<file path="config.mk">
export PLATFORM = asap7
export DESIGN_NAME = cdb_arbiter
export DESIGN_NICKNAME = d
export VERILOG_FILES = /design/src/rtl/cdb_arbiter_pkg.sv /design/src/rtl/cdb_arbiter_round_robin_arbiter.sv /design/src/rtl/cdb_arbiter.sv
export SDC_FILE = /design/constraint.sdc
export NUM_CORES = 1
export LEC_CHECK = 0
export ABC_AREA = 1
export BUFFER_PORTS_ARGS = -buffer_cell BUFx2_ASAP7_75t_R
export CORE_ASPECT_RATIO = 0.5
export CORE_UTILIZATION = 45
export CORNER = BC
export DETAILED_ROUTE_END_ITERATION = 10
export GPL_ROUTABILITY_DRIVEN = 1
export PLACE_DENSITY_LB_ADDON = 0.2
export SKIP_CTS_REPAIR_TIMING = 1
export SLEW_MARGIN = 10
export SYNTH_ARGS = -nofsm -noshare
export SYNTH_HDL_FRONTEND = slang
export SYNTH_HIERARCHICAL = 1
export SYNTH_MINIMUM_KEEP_SIZE = 0
export SYNTH_SLANG_ARGS = --single-unit
</file>
<file path="constraint.sdc">
# times in ps, capacitances in fF
create_clock -name clk -period 366 [get_ports clk]
set_input_delay 109.8 -clock clk [delete_from_list [all_inputs] [get_ports clk]]
set_output_delay 109.8 -clock clk [all_outputs]
set_load 1 [all_outputs]
</file>
<file path="src/rtl/cdb_arbiter_pkg.sv">
// -----------------------------------------------------------------------------
// cdb_arbiter_pkg
//   Shared definitions for the common-data-bus arbiter:
//   - default sizing of the arbiter (units, tag width, result width)
//   - functional-unit indices used as requester / source numbers
//   - source-index width helper (keeps a 1-bit index for a single requester)
// -----------------------------------------------------------------------------
package cdb_arbiter_pkg;

    localparam int NUM_REQ_DEF = 4;
    localparam int BW_TAG_DEF  = 4;
    localparam int BW_DATA_DEF = 32;

    // Requester index of each functional unit on the CDB.
    localparam int UNIT_INT        = 0;
    localparam int UNIT_MUL        = 1;
    localparam int UNIT_BRANCH     = 2;
    localparam int UNIT_LOAD_STORE = 3;

    // Width of an index into n requesters; never narrower than one bit.
    function automatic int src_width(input int n);
        return $clog2(n) + ((n <= 1) ? 1 : 0);
    endfunction

endpackage

</file>
<file path="src/rtl/cdb_arbiter_round_robin_arbiter.sv">
// -----------------------------------------------------------------------------
// round_robin_arbiter
//   Purely combinational round-robin picker. Starting at i_ptr and wrapping
//   modulo N, the first asserted request wins.
// Ports:
//   i_req        in   N   request vector
//   i_ptr        in   W   highest-priority index this cycle
//   o_grant      out  N   one-hot grant, all zero when nothing requests
//   o_grant_idx  out  W   index of the granted requester (0 when none)
// -----------------------------------------------------------------------------
module round_robin_arbiter
    import cdb_arbiter_pkg::*;
#(
    parameter int N = NUM_REQ_DEF,
    parameter int W = src_width(N)
) (
    input  logic [N-1:0] i_req,
    input  logic [W-1:0] i_ptr,
    output logic [N-1:0] o_grant,
    output logic [W-1:0] o_grant_idx
);

    logic         found;
    logic [W-1:0] idx;

    always_comb begin
        o_grant     = '0;
        o_grant_idx = '0;
        found       = 1'b0;
        idx         = '0;
        for (int off = 0; off < N; off++) begin
            idx = W'((int'(i_ptr) + off) % N);
            if (!found && i_req[idx]) begin
                found       = 1'b1;
                o_grant     = '0;
                o_grant[idx] = 1'b1;
                o_grant_idx = idx;
            end
        end
    end

endmodule

</file>
<file path="src/rtl/cdb_arbiter.sv">
// -----------------------------------------------------------------------------
// cdb_arbiter
//   Schedules the common data bus among the functional units (INT, MUL,
//   BRANCH, LOAD_STORE). One result is granted per cycle, round-robin, and is
//   broadcast from a register on the following cycle. Speculative requesters
//   are masked out in a cycle where the branch unit reports a misprediction.
// Ports:
//   clk, rst_n          clock, asynchronous active-low reset
//   i_req_valid         per-unit result available
//   i_req_ready         per-unit accept (one-hot grant, combinational)
//   i_req_tag_flatten   per-unit rename tag, unit k at [k*BW_TAG +: BW_TAG]
//   i_req_data_flatten  per-unit signed result
//   i_req_speculation   per-unit result depends on an unresolved branch
//   i_branch_valid      branch resolved this cycle
//   i_branch_flush      resolved branch mispredicted (qualified by valid)
//   o_cdb_valid/tag/data/src  registered broadcast, no back-pressure
// -----------------------------------------------------------------------------
module cdb_arbiter
    import cdb_arbiter_pkg::*;
#(
    parameter int NUM_REQ           = NUM_REQ_DEF,
    parameter int BW_TAG            = BW_TAG_DEF,
    parameter int BW_PROCESSOR_DATA = BW_DATA_DEF,
    parameter int BW_SRC            = $clog2(NUM_REQ) + ((NUM_REQ <= 1) ? 1 : 0)
) (
    input  logic                                   clk,
    input  logic                                   rst_n,
    input  logic [NUM_REQ-1:0]                     i_req_valid,
    output logic [NUM_REQ-1:0]                     i_req_ready,
    input  logic [NUM_REQ*BW_TAG-1:0]              i_req_tag_flatten,
    input  logic [NUM_REQ*BW_PROCESSOR_DATA-1:0]   i_req_data_flatten,
    input  logic [NUM_REQ-1:0]                     i_req_speculation,
    input  logic                                   i_branch_valid,
    input  logic                                   i_branch_flush,
    output logic                                   o_cdb_valid,
    output logic [BW_TAG-1:0]                      o_cdb_tag,
    output logic [BW_PROCESSOR_DATA-1:0]           o_cdb_data,
    output logic [BW_SRC-1:0]                      o_cdb_src
);

    logic                                flush;
    logic [NUM_REQ-1:0]                  elig;
    logic [NUM_REQ-1:0]                  grant;
    logic [BW_SRC-1:0]                   grant_idx;
    logic                                xfer;
    logic [BW_TAG-1:0]                   tag_sel;
    logic signed [BW_PROCESSOR_DATA-1:0] data_sel;
    logic [BW_SRC-1:0]                   ptr;

    logic                                vld_p1;
    logic [BW_TAG-1:0]                   tag_p1;
    logic signed [BW_PROCESSOR_DATA-1:0] data_p1;
    logic [BW_SRC-1:0]                   src_p1;

    // Stage p0: flush masking, round-robin grant, winner mux
    assign flush = i_branch_valid && i_branch_flush;
    assign elig  = i_req_valid & ~({NUM_REQ{flush}} & i_req_speculation);

    round_robin_arbiter #(
        .N (NUM_REQ),
        .W (BW_SRC)
    ) u_rr (
        .i_req       (elig),
        .i_ptr       (ptr),
        .o_grant     (grant),
        .o_grant_idx (grant_idx)
    );

    // A grant only lands on an eligible (hence valid) unit, so any grant is a transfer.
    assign i_req_ready = grant;
    assign xfer        = |grant;
    assign tag_sel     = i_req_tag_flatten[grant_idx*BW_TAG +: BW_TAG];
    assign data_sel    = $signed(i_req_data_flatten[grant_idx*BW_PROCESSOR_DATA +: BW_PROCESSOR_DATA]);

    // Stage p1: registered broadcast and priority pointer
    always_ff @(posedge clk or negedge rst_n) begin
        if (!rst_n) begin
            vld_p1  <= 1'b0;
            tag_p1  <= '0;
            data_p1 <= '0;
            src_p1  <= '0;
            ptr     <= '0;
        end else begin
            vld_p1 <= xfer;
            if (xfer) begin
                tag_p1  <= tag_sel;
                data_p1 <= data_sel;
                src_p1  <= grant_idx;
                ptr     <= (grant_idx == BW_SRC'(NUM_REQ - 1)) ? '0 : grant_idx + 1'b1;
            end
        end
    end

    assign o_cdb_valid = vld_p1;
    assign o_cdb_tag   = tag_p1;
    assign o_cdb_data  = data_p1;
    assign o_cdb_src   = src_p1;

    // Tag 0 means "value ready" and must never be put on the bus.
    a_no_tag_zero: assert property (@(posedge clk) disable iff (!rst_n)
                                    xfer |-> (tag_sel != '0));

endmodule

</file>
==> results of run 1 <==
[cell families (layout without fill, tap and decap cells)]
group,count (synthesis),count (layout),share of synthesized area
AOI/OAI and AO/OA,146,146,0.266
xor gates and xnor gates,2,2,0.00510
buffers and inverters,90,326,0.103
DFF,41,41,0.247
other,1,41,0.000696
and+or+nand+nor,234,234,0.377
[stage by stage]
stage	hold WS (ps)	instances	util	TNS [ps]
after floorplan	37.0	554	-	0
after global placement	38.4	840	0.619	-599
after detailed placement	38.6	840	0.619	-817
after CTS	38.8	846	0.625	-106
after global routing	42.5	850	0.631	-80.7
final	41.0	850	0.631	-57.9
[registers in the layout, indices dropped and copies added (netlist names)]
name and flops:
o_cdb_tag 4, o_cdb_valid 1, ptr 2, o_cdb_data 32
o_cdb_src 2
[per-layer routing]
| metal | part of all wire | up-vias | GRT usage |
|---|---|---|---|
| M1 | - | 2123 | - |
| M2 | 0.36 | 2839 | 0.210 |
| M3 | 0.46 | 319 | 0.187 |
| M4 | 0.097 | 129 | 0.0350 |
| M5 | 0.084 | 0 | 0.0510 |
| M6 | 0 | 0 | 0 |
| M7 | 0 | - | 0 |
[critical path: stages]
cell and delay (ps):
BUFx12f 10, NAND2x2 9, OA21x2 22, INVx2 7, NAND2x1 9, NAND2x1 12
NAND2x2 15, NAND2x2 13, NOR2x2 17, AOI21x1 10, NAND3x1 18, BUFx3 16
[cells in the mapped netlist]
cell,n,area share
NOR2x1,111,0.15
OAI21x1,78,0.14
NAND2x1,68,0.095
INVx1,53,0.037
AOI21x1,42,0.078
DFFASRHQNx1,41,0.25
NAND2x2,25,0.058
OA21x2,23,0.037
NAND3x1,13,0.033
NOR2x2,13,0.030
BUFx3,9,0.013
BUFx2,8,0.0093
BUFx4f,5,0.0093
BUFx12f,4,0.017
BUFx6f,4,0.0093
AND2x2,2,0.0028
AO21x1,2,0.0028
INVx2,2,0.0019
INVx3,2,0.0023
XOR2x2,2,0.0051
AND3x1,1,0.0014
AO31x2,1,0.0037
BUFx4,1,0.0016
BUFx5,1,0.0019
INVx6,1,0.0019
NOR3x1,1,0.0026
TIEHIx1,1,0.00070
[worst paths after layout]
kind                                     from                        end  slack, ps  depth (start not counted)
setup / recovery               i_branch_flush             i_req_ready[2]        -16                         12
hold / removal             ptr[0]$_DFFE_PN0P_         ptr[0]$_DFFE_PN0P_         41                          1
setup reg to reg           ptr[1]$_DFFE_PN0P_  o_cdb_data[2]$_DFFE_PN0P_         36                         14
hold reg to reg            ptr[0]$_DFFE_PN0P_         ptr[0]$_DFFE_PN0P_         41                          1
max in group asynchronous               rst_n  o_cdb_data[2]$_DFFE_PN0P_        241                          1
min in group asynchronous               rst_n  o_cdb_data[9]$_DFFE_PN0P_         78                          1
[layout make-up]
cell class / instances / share of cell area
clock buffer: 6 / 0.00871
inverter: 58 / 0.0323
multi-input combinational: 382 / 0.479
sequential: 41 / 0.182
tap: 60 / 0.0205
tie: 41 / 0.0210
timing repair buffer: 262 / 0.256
==> results.md, run 1 <==
* Outcome: finished, violations left
* Failing checks: setup timing
* Initial cell density of the core at 0.465
* # setup viols final at 4
* Cells after synthesis at approximately 510
* Setup CP Type: primary input to output pin
* Die Wd at 18.7 um
* NumNets Final at around 950
* Clock sink count at 41
* Yosys warnings at 33
* Largest net degree at the start of global routing at 42
* IO Count at ~200
* CP Launch Type: primary input
* TritonCTS clock tree: built
* Final Hold Violating Endpoints at 0
* Multi-input gate area in the final layout at 40.9 um^2
* Port bufs at 198
* Syn Std Cell Area at between 60 and 70 um^2
* Area after DPL at roughly 84 um^2
* Detailed Route Iter0 Violations at 46
* Number of global-route vias before repair at about 5500
* Clock tree buffer depth at 2
* Vias at 5410
* CP required at 256 ps
* Post-Route WL at 1.55 mm
* DR vias/cell at 6.36
* Critical path capture point type: output pin
* Pin slew with the least headroom to its limit at 170 ps
* Tcrit/Tclk final at 1.04
* First-pass GRT wire length at 2.45 mm
* First-pass DRT Iterations at 2
* Number of remaining DRC errors at 0
* Commonest non-fill, non-tap cell in the layout: BUFx2
* M2 WL at 553 um
* Total of max-cap violations at 0
* CTS Buf Count at 5
* Commonest non-fill, non-tap cells in the layout: 192 x BUFx2, 111 x NOR2x1, 78 x OAI21x1
* Routed length per instance at between 1.5 and 2 um
* Clock Skew at 2.41 ps
* CP Max Fanout at 6
* RSZ-0062 raised after global routing: yes
* M3 WL post-DR at just over 700 um
* Row count at 30
* Syn Area/Cell at 0.122 um^2
* M4 routed WL at 151 um
* Minimum clock period at 382 ps
* Post-detailed-route count of antenna-violating nets at 0
* Placement Setup Slack at -27.8 ps
* Area grow syn2layout at 35.8%
* Layout cell share with drive strength beyond 1 at 0.435
* H-tree Lvls at 2
* Fill cells at 817
* Skew-Pair Late Insertion Delay at 43 ps
* Clock root cell: BUFx4
* Die Area at 194 um^2
* Design area at 85.4 um^2
* Unique masters post-synth at 27
* Area of the core at 135 um^2
* Fmax at 2620 MHz
* Total track usage at 0.0981
* HP Class: flop to flop
* Inserted Diodes at 0
* Post-DP HPWL at about 1.3 mm
* FF/Latch Area at 15.5 um^2
* Post-synthesis sequential area ratio at 0.247
* Total congestion overflow at 0
* Final Wtd Congestion at 0.572
* Fin worst setup slack at -16.3 ps
* Relative slew slack at 0.470
* CTS clock-pin slew for the worst setup and hold paths at approximately 18 ps
* Synth Register Bits at 41
* Fin. max-slew vios at 0
* Critical Path AT at 273 ps
* Die Span Y at 10.4 um
Power of run 1 is left out: the tool's default activity adds up to more than one toggle a clock period on the data nets, which glitch-free logic cannot reach.
==> run 2: changes to the inputs <==
- ABC_AREA: 1 -> default
- RECOVER_POWER: default -> 50
==> run 2 against run 1 <==
Against the previous run:
- the run now ends clean
- clock skew up 0.35 ps
- global-route usage fell by 1.0 points
- critical path type unchanged
- critical endpoint is now i_req_ready[0]
- synthesized area is 4.7% lower
- routed wire length fell by 14%
- design area decreased by 9.0%
- core utilization is 2.1 points lower
- via count down 21%
- sequential share of layout area grew 1.8 points
- sequential cell count unchanged
- setup slack improved by 35 ps
- count of clock-buffer cells in the layout rose by 2
- die area shrank 4.0%
==> results.md, run 2 <==
* Die Area at 186 um^2 (-4.0%)
* Critical path capture point type: output pin
* Count leader, synth: AND2x2
* LEAKAGE at 0.0361 uW
* Tcrit/Tclk final at 0.950 (-0.0951)
* Clock power frac at 0.088
* Number of global-route vias before repair at 4382 (-20%)
* Row count at 29 (-3.3%)
* FFs w/ async S/R, synth at 1.00 (unchanged)
* IO Count at 199 (unchanged)
* Post-synthesis sequential area ratio at 0.259 (+0.0123)
* First-pass GRT wire length at 2.10 mm (-14%)
* Internal at between 900 and 1000 uW
* Clock tree buffer depth at 2 (unchanged)
* Outcome: finished, final reports clean
* H-tree Lvls at 2 (unchanged)
* Syn Std Cell Area at 59.9 um^2 (-4.7%)
* WHS Path Cells at 1 (unchanged)
* Ys flop type: DFFASRHQNx1
* Commonest cells post-synth: 73 x AND2x2, 72 x AO211x2, 47 x INVx1
* HP Class: flop to flop
* CTS clock-pin slew for the worst setup and hold paths at 19 ps (about the same)
* IR drop worst, VDD at between 0.006 and 0.007 V
* Yosys top cell area share at 0.280 (+0.0332)
* Final Hold Violating Endpoints at 0 (unchanged)
* DR vias/cell at 6.40 (+0.50%)
* Commonest non-fill, non-tap cell in the layout: BUFx2
* Fin. max-slew vios at 0 (unchanged)
* Detailed Route Iter0 Violations at 27 (-41%)
* Setup CP Type: primary input to output pin
* Area of the core at 127 um^2 (-5.8%)
* Fmax at 2880 MHz (+10%)
* Multi-input gate area in the final layout at 38.7 um^2 (-5.3%)
* Cells after synthesis at 382 (-26%)
* Cells after DPL at 660 (-21%)
* FF/Latch Area at 15.5 um^2 (unchanged)
* Yosys warnings at 33 (unchanged)
* Total congestion overflow at 0 (unchanged)
* Skew-Pair Late Insertion Delay at 43 ps (about the same)
* CP Max Fanout at 8 (+2)
* Post-Route WL at 1.33 mm (-14%)
* Largest net degree at the start of global routing at 56 (+33%)
* Synth Register Bits at 41 (unchanged)
* Post-DP HPWL at 1.08 mm (-17%)
* Critical Path AT at 238 ps (-35 ps)
* Share of power burned in registers at 0.248
* Clock sink count at 41 (unchanged)
* Syn Area/Cell at 0.157 um^2 (+28%)
* Final Wtd Congestion at 0.576 (+0.68%)
* Clock root cell: BUFx4
* Setup Total Neg Slack at 0 ps (+57.9 ps)
* Combinational Power Share at 0.664
* Area grow syn2layout at 29.6%
* NumNets Final at 765 (-19%)
* Fill cells at 723 (-12%)
* Vias at 4273 (-21%)
* Routed length per instance at 2.00 um (+9.4%)
* Die Wd at 18.3 um (-2.1%)
* Initial cell density of the core at 0.471 (+0.00546)
* Inserted Diodes at 0 (unchanged)
* # setup viols final at 0 (-4)
* Max reg flops at 32 (unchanged)
* Number of remaining DRC errors at 0 (unchanged)
* CP Launch Type: primary input
* First-pass DRT Iterations at 3 (+1)
* TritonCTS clock tree: built
* Switch share at 0.399
* CP required at 256 ps (about the same)
* Reg2Reg Depth at 9 (-5)
* Unique masters post-synth at 30 (+11%)
* Minimum clock period at 348 ps (-34.8 ps)
* Switching Power at 600 uW
* Port bufs at 198 (unchanged)
* Relative slew slack at 0.554 (+0.0838)
* Layout cell share with drive strength beyond 1 at 0.690 (+0.255)
* Die Span Y at 10.2 um (-1.9%)
* Post-synth top area cell: AO211x2
* Power Density at 19300 nW/um^2
* Total track usage at 0.0881 (-0.00997)
* Top cells by area, synth: AO211x2 28%, DFFASRHQNx1 26%, AO31x2 14%
* RSZ-0062 raised after global routing: no
* Commonest non-fill, non-tap cells in the layout: 198 x BUFx2, 73 x AND2x2, 72 x AO211x2
* Clock Skew at 2.76 ps (+0.352 ps)
* Pin slew with the least headroom to its limit at 143 ps (-26.8 ps)
* Total of max-cap violations at 0 (unchanged)
* CTS Buf Count at 5 (unchanged)
* Post-detailed-route count of antenna-violating nets at 0 (unchanged)
* Final Non-Filler Cells at 668 (-21%)
==> run 2: metal layers <==
metal / part of all wire / vias up / wire, um / GRT usage
M1: - / 1723 / - / -
M2: 0.37 / 2131 / 495 / 0.181
M3: 0.42 / 275 / 565 / 0.164
M4: 0.088 / 138 / 117 / 0.0352
M5: 0.12 / 4 / 155 / 0.0551
M6: 0 / 2 / 0 / 0
M7: 0 / - / 0 / 0
==> run 2: area by class of cell <==
type / count / share of cell area
multi-input cells: 255 / 0.499
repair buffers: 214 / 0.211
flip-flops and latches: 41 / 0.200
inverters: 51 / 0.0306
tie cells: 41 / 0.0231
well taps: 58 / 0.0218
clock buffers: 8 / 0.0141
==> run 2: critical path: stages <==
cell and delay (ps):
BUFx2 11, NAND2x1 14, OA21x2 27, NOR2x1 12
AO21x1 17, AO22x2 19, AND2x4 13, BUFx2 14
==> run 2: stage by stage <==
| step | util | worst slack (ps) | power (uW) | area (um^2) | hold slack [ps] |
|---|---|---|---|---|---|
| after global placement | 0.602 | 19.4 | 1370 | 76.6 | 38.2 |
| final | 0.610 | 18.5 | 1500 | 77.7 | 38.3 |
| after floorplan | - | 45.5 | 1180 | 61.6 | 37.0 |
| after detailed placement | 0.602 | 18.5 | 1380 | 76.6 | 38.3 |
| after global routing | 0.610 | 14.3 | 1560 | 77.7 | 40.1 |
| after CTS | 0.610 | 18.6 | 1510 | 77.7 | 38.5 |
==> run 2: kinds of logic (layout without fill, tap and decap cells) <==
logic type	after synthesis	after routing	synth area share
compound gates	133	133	0.465
xor+xnor	1	1	0.00268
buf+inv	85	273	0.0932
flops	41	41	0.259
other cells	1	41	0.000730
simple gates	121	121	0.179
==> run 2: final timing paths <==
path                                     startpoint  slack, ps                         end
min in group asynchronous                     rst_n         90  o_cdb_data[29]$_DFFE_PN0P_
max                                  i_branch_valid         18              i_req_ready[0]
max in group asynchronous                     rst_n        245    o_cdb_tag[1]$_DFFE_PN0P_
min reg2reg                o_cdb_src[0]$_DFFE_PN0P_         38    o_cdb_src[0]$_DFFE_PN0P_
max reg2reg                      ptr[1]$_DFFE_PN0P_         81  o_cdb_data[12]$_DFFE_PN0P_
min                        o_cdb_src[0]$_DFFE_PN0P_         38    o_cdb_src[0]$_DFFE_PN0P_
==> run 2: power by group through the flow <==
stage | Combinational (uW) | Sequential [uW] | Clock, uW
floorplan | 815 | 368 | 0
global placement | 996 | 378 | 0
detailed placement | 1000 | 377 | 0
CTS | 1010 | 373 | 134
global route | 1040 | 378 | 138
finish | 997 | 373 | 132
No activity file was read; power rests on OpenSTA's default activity.
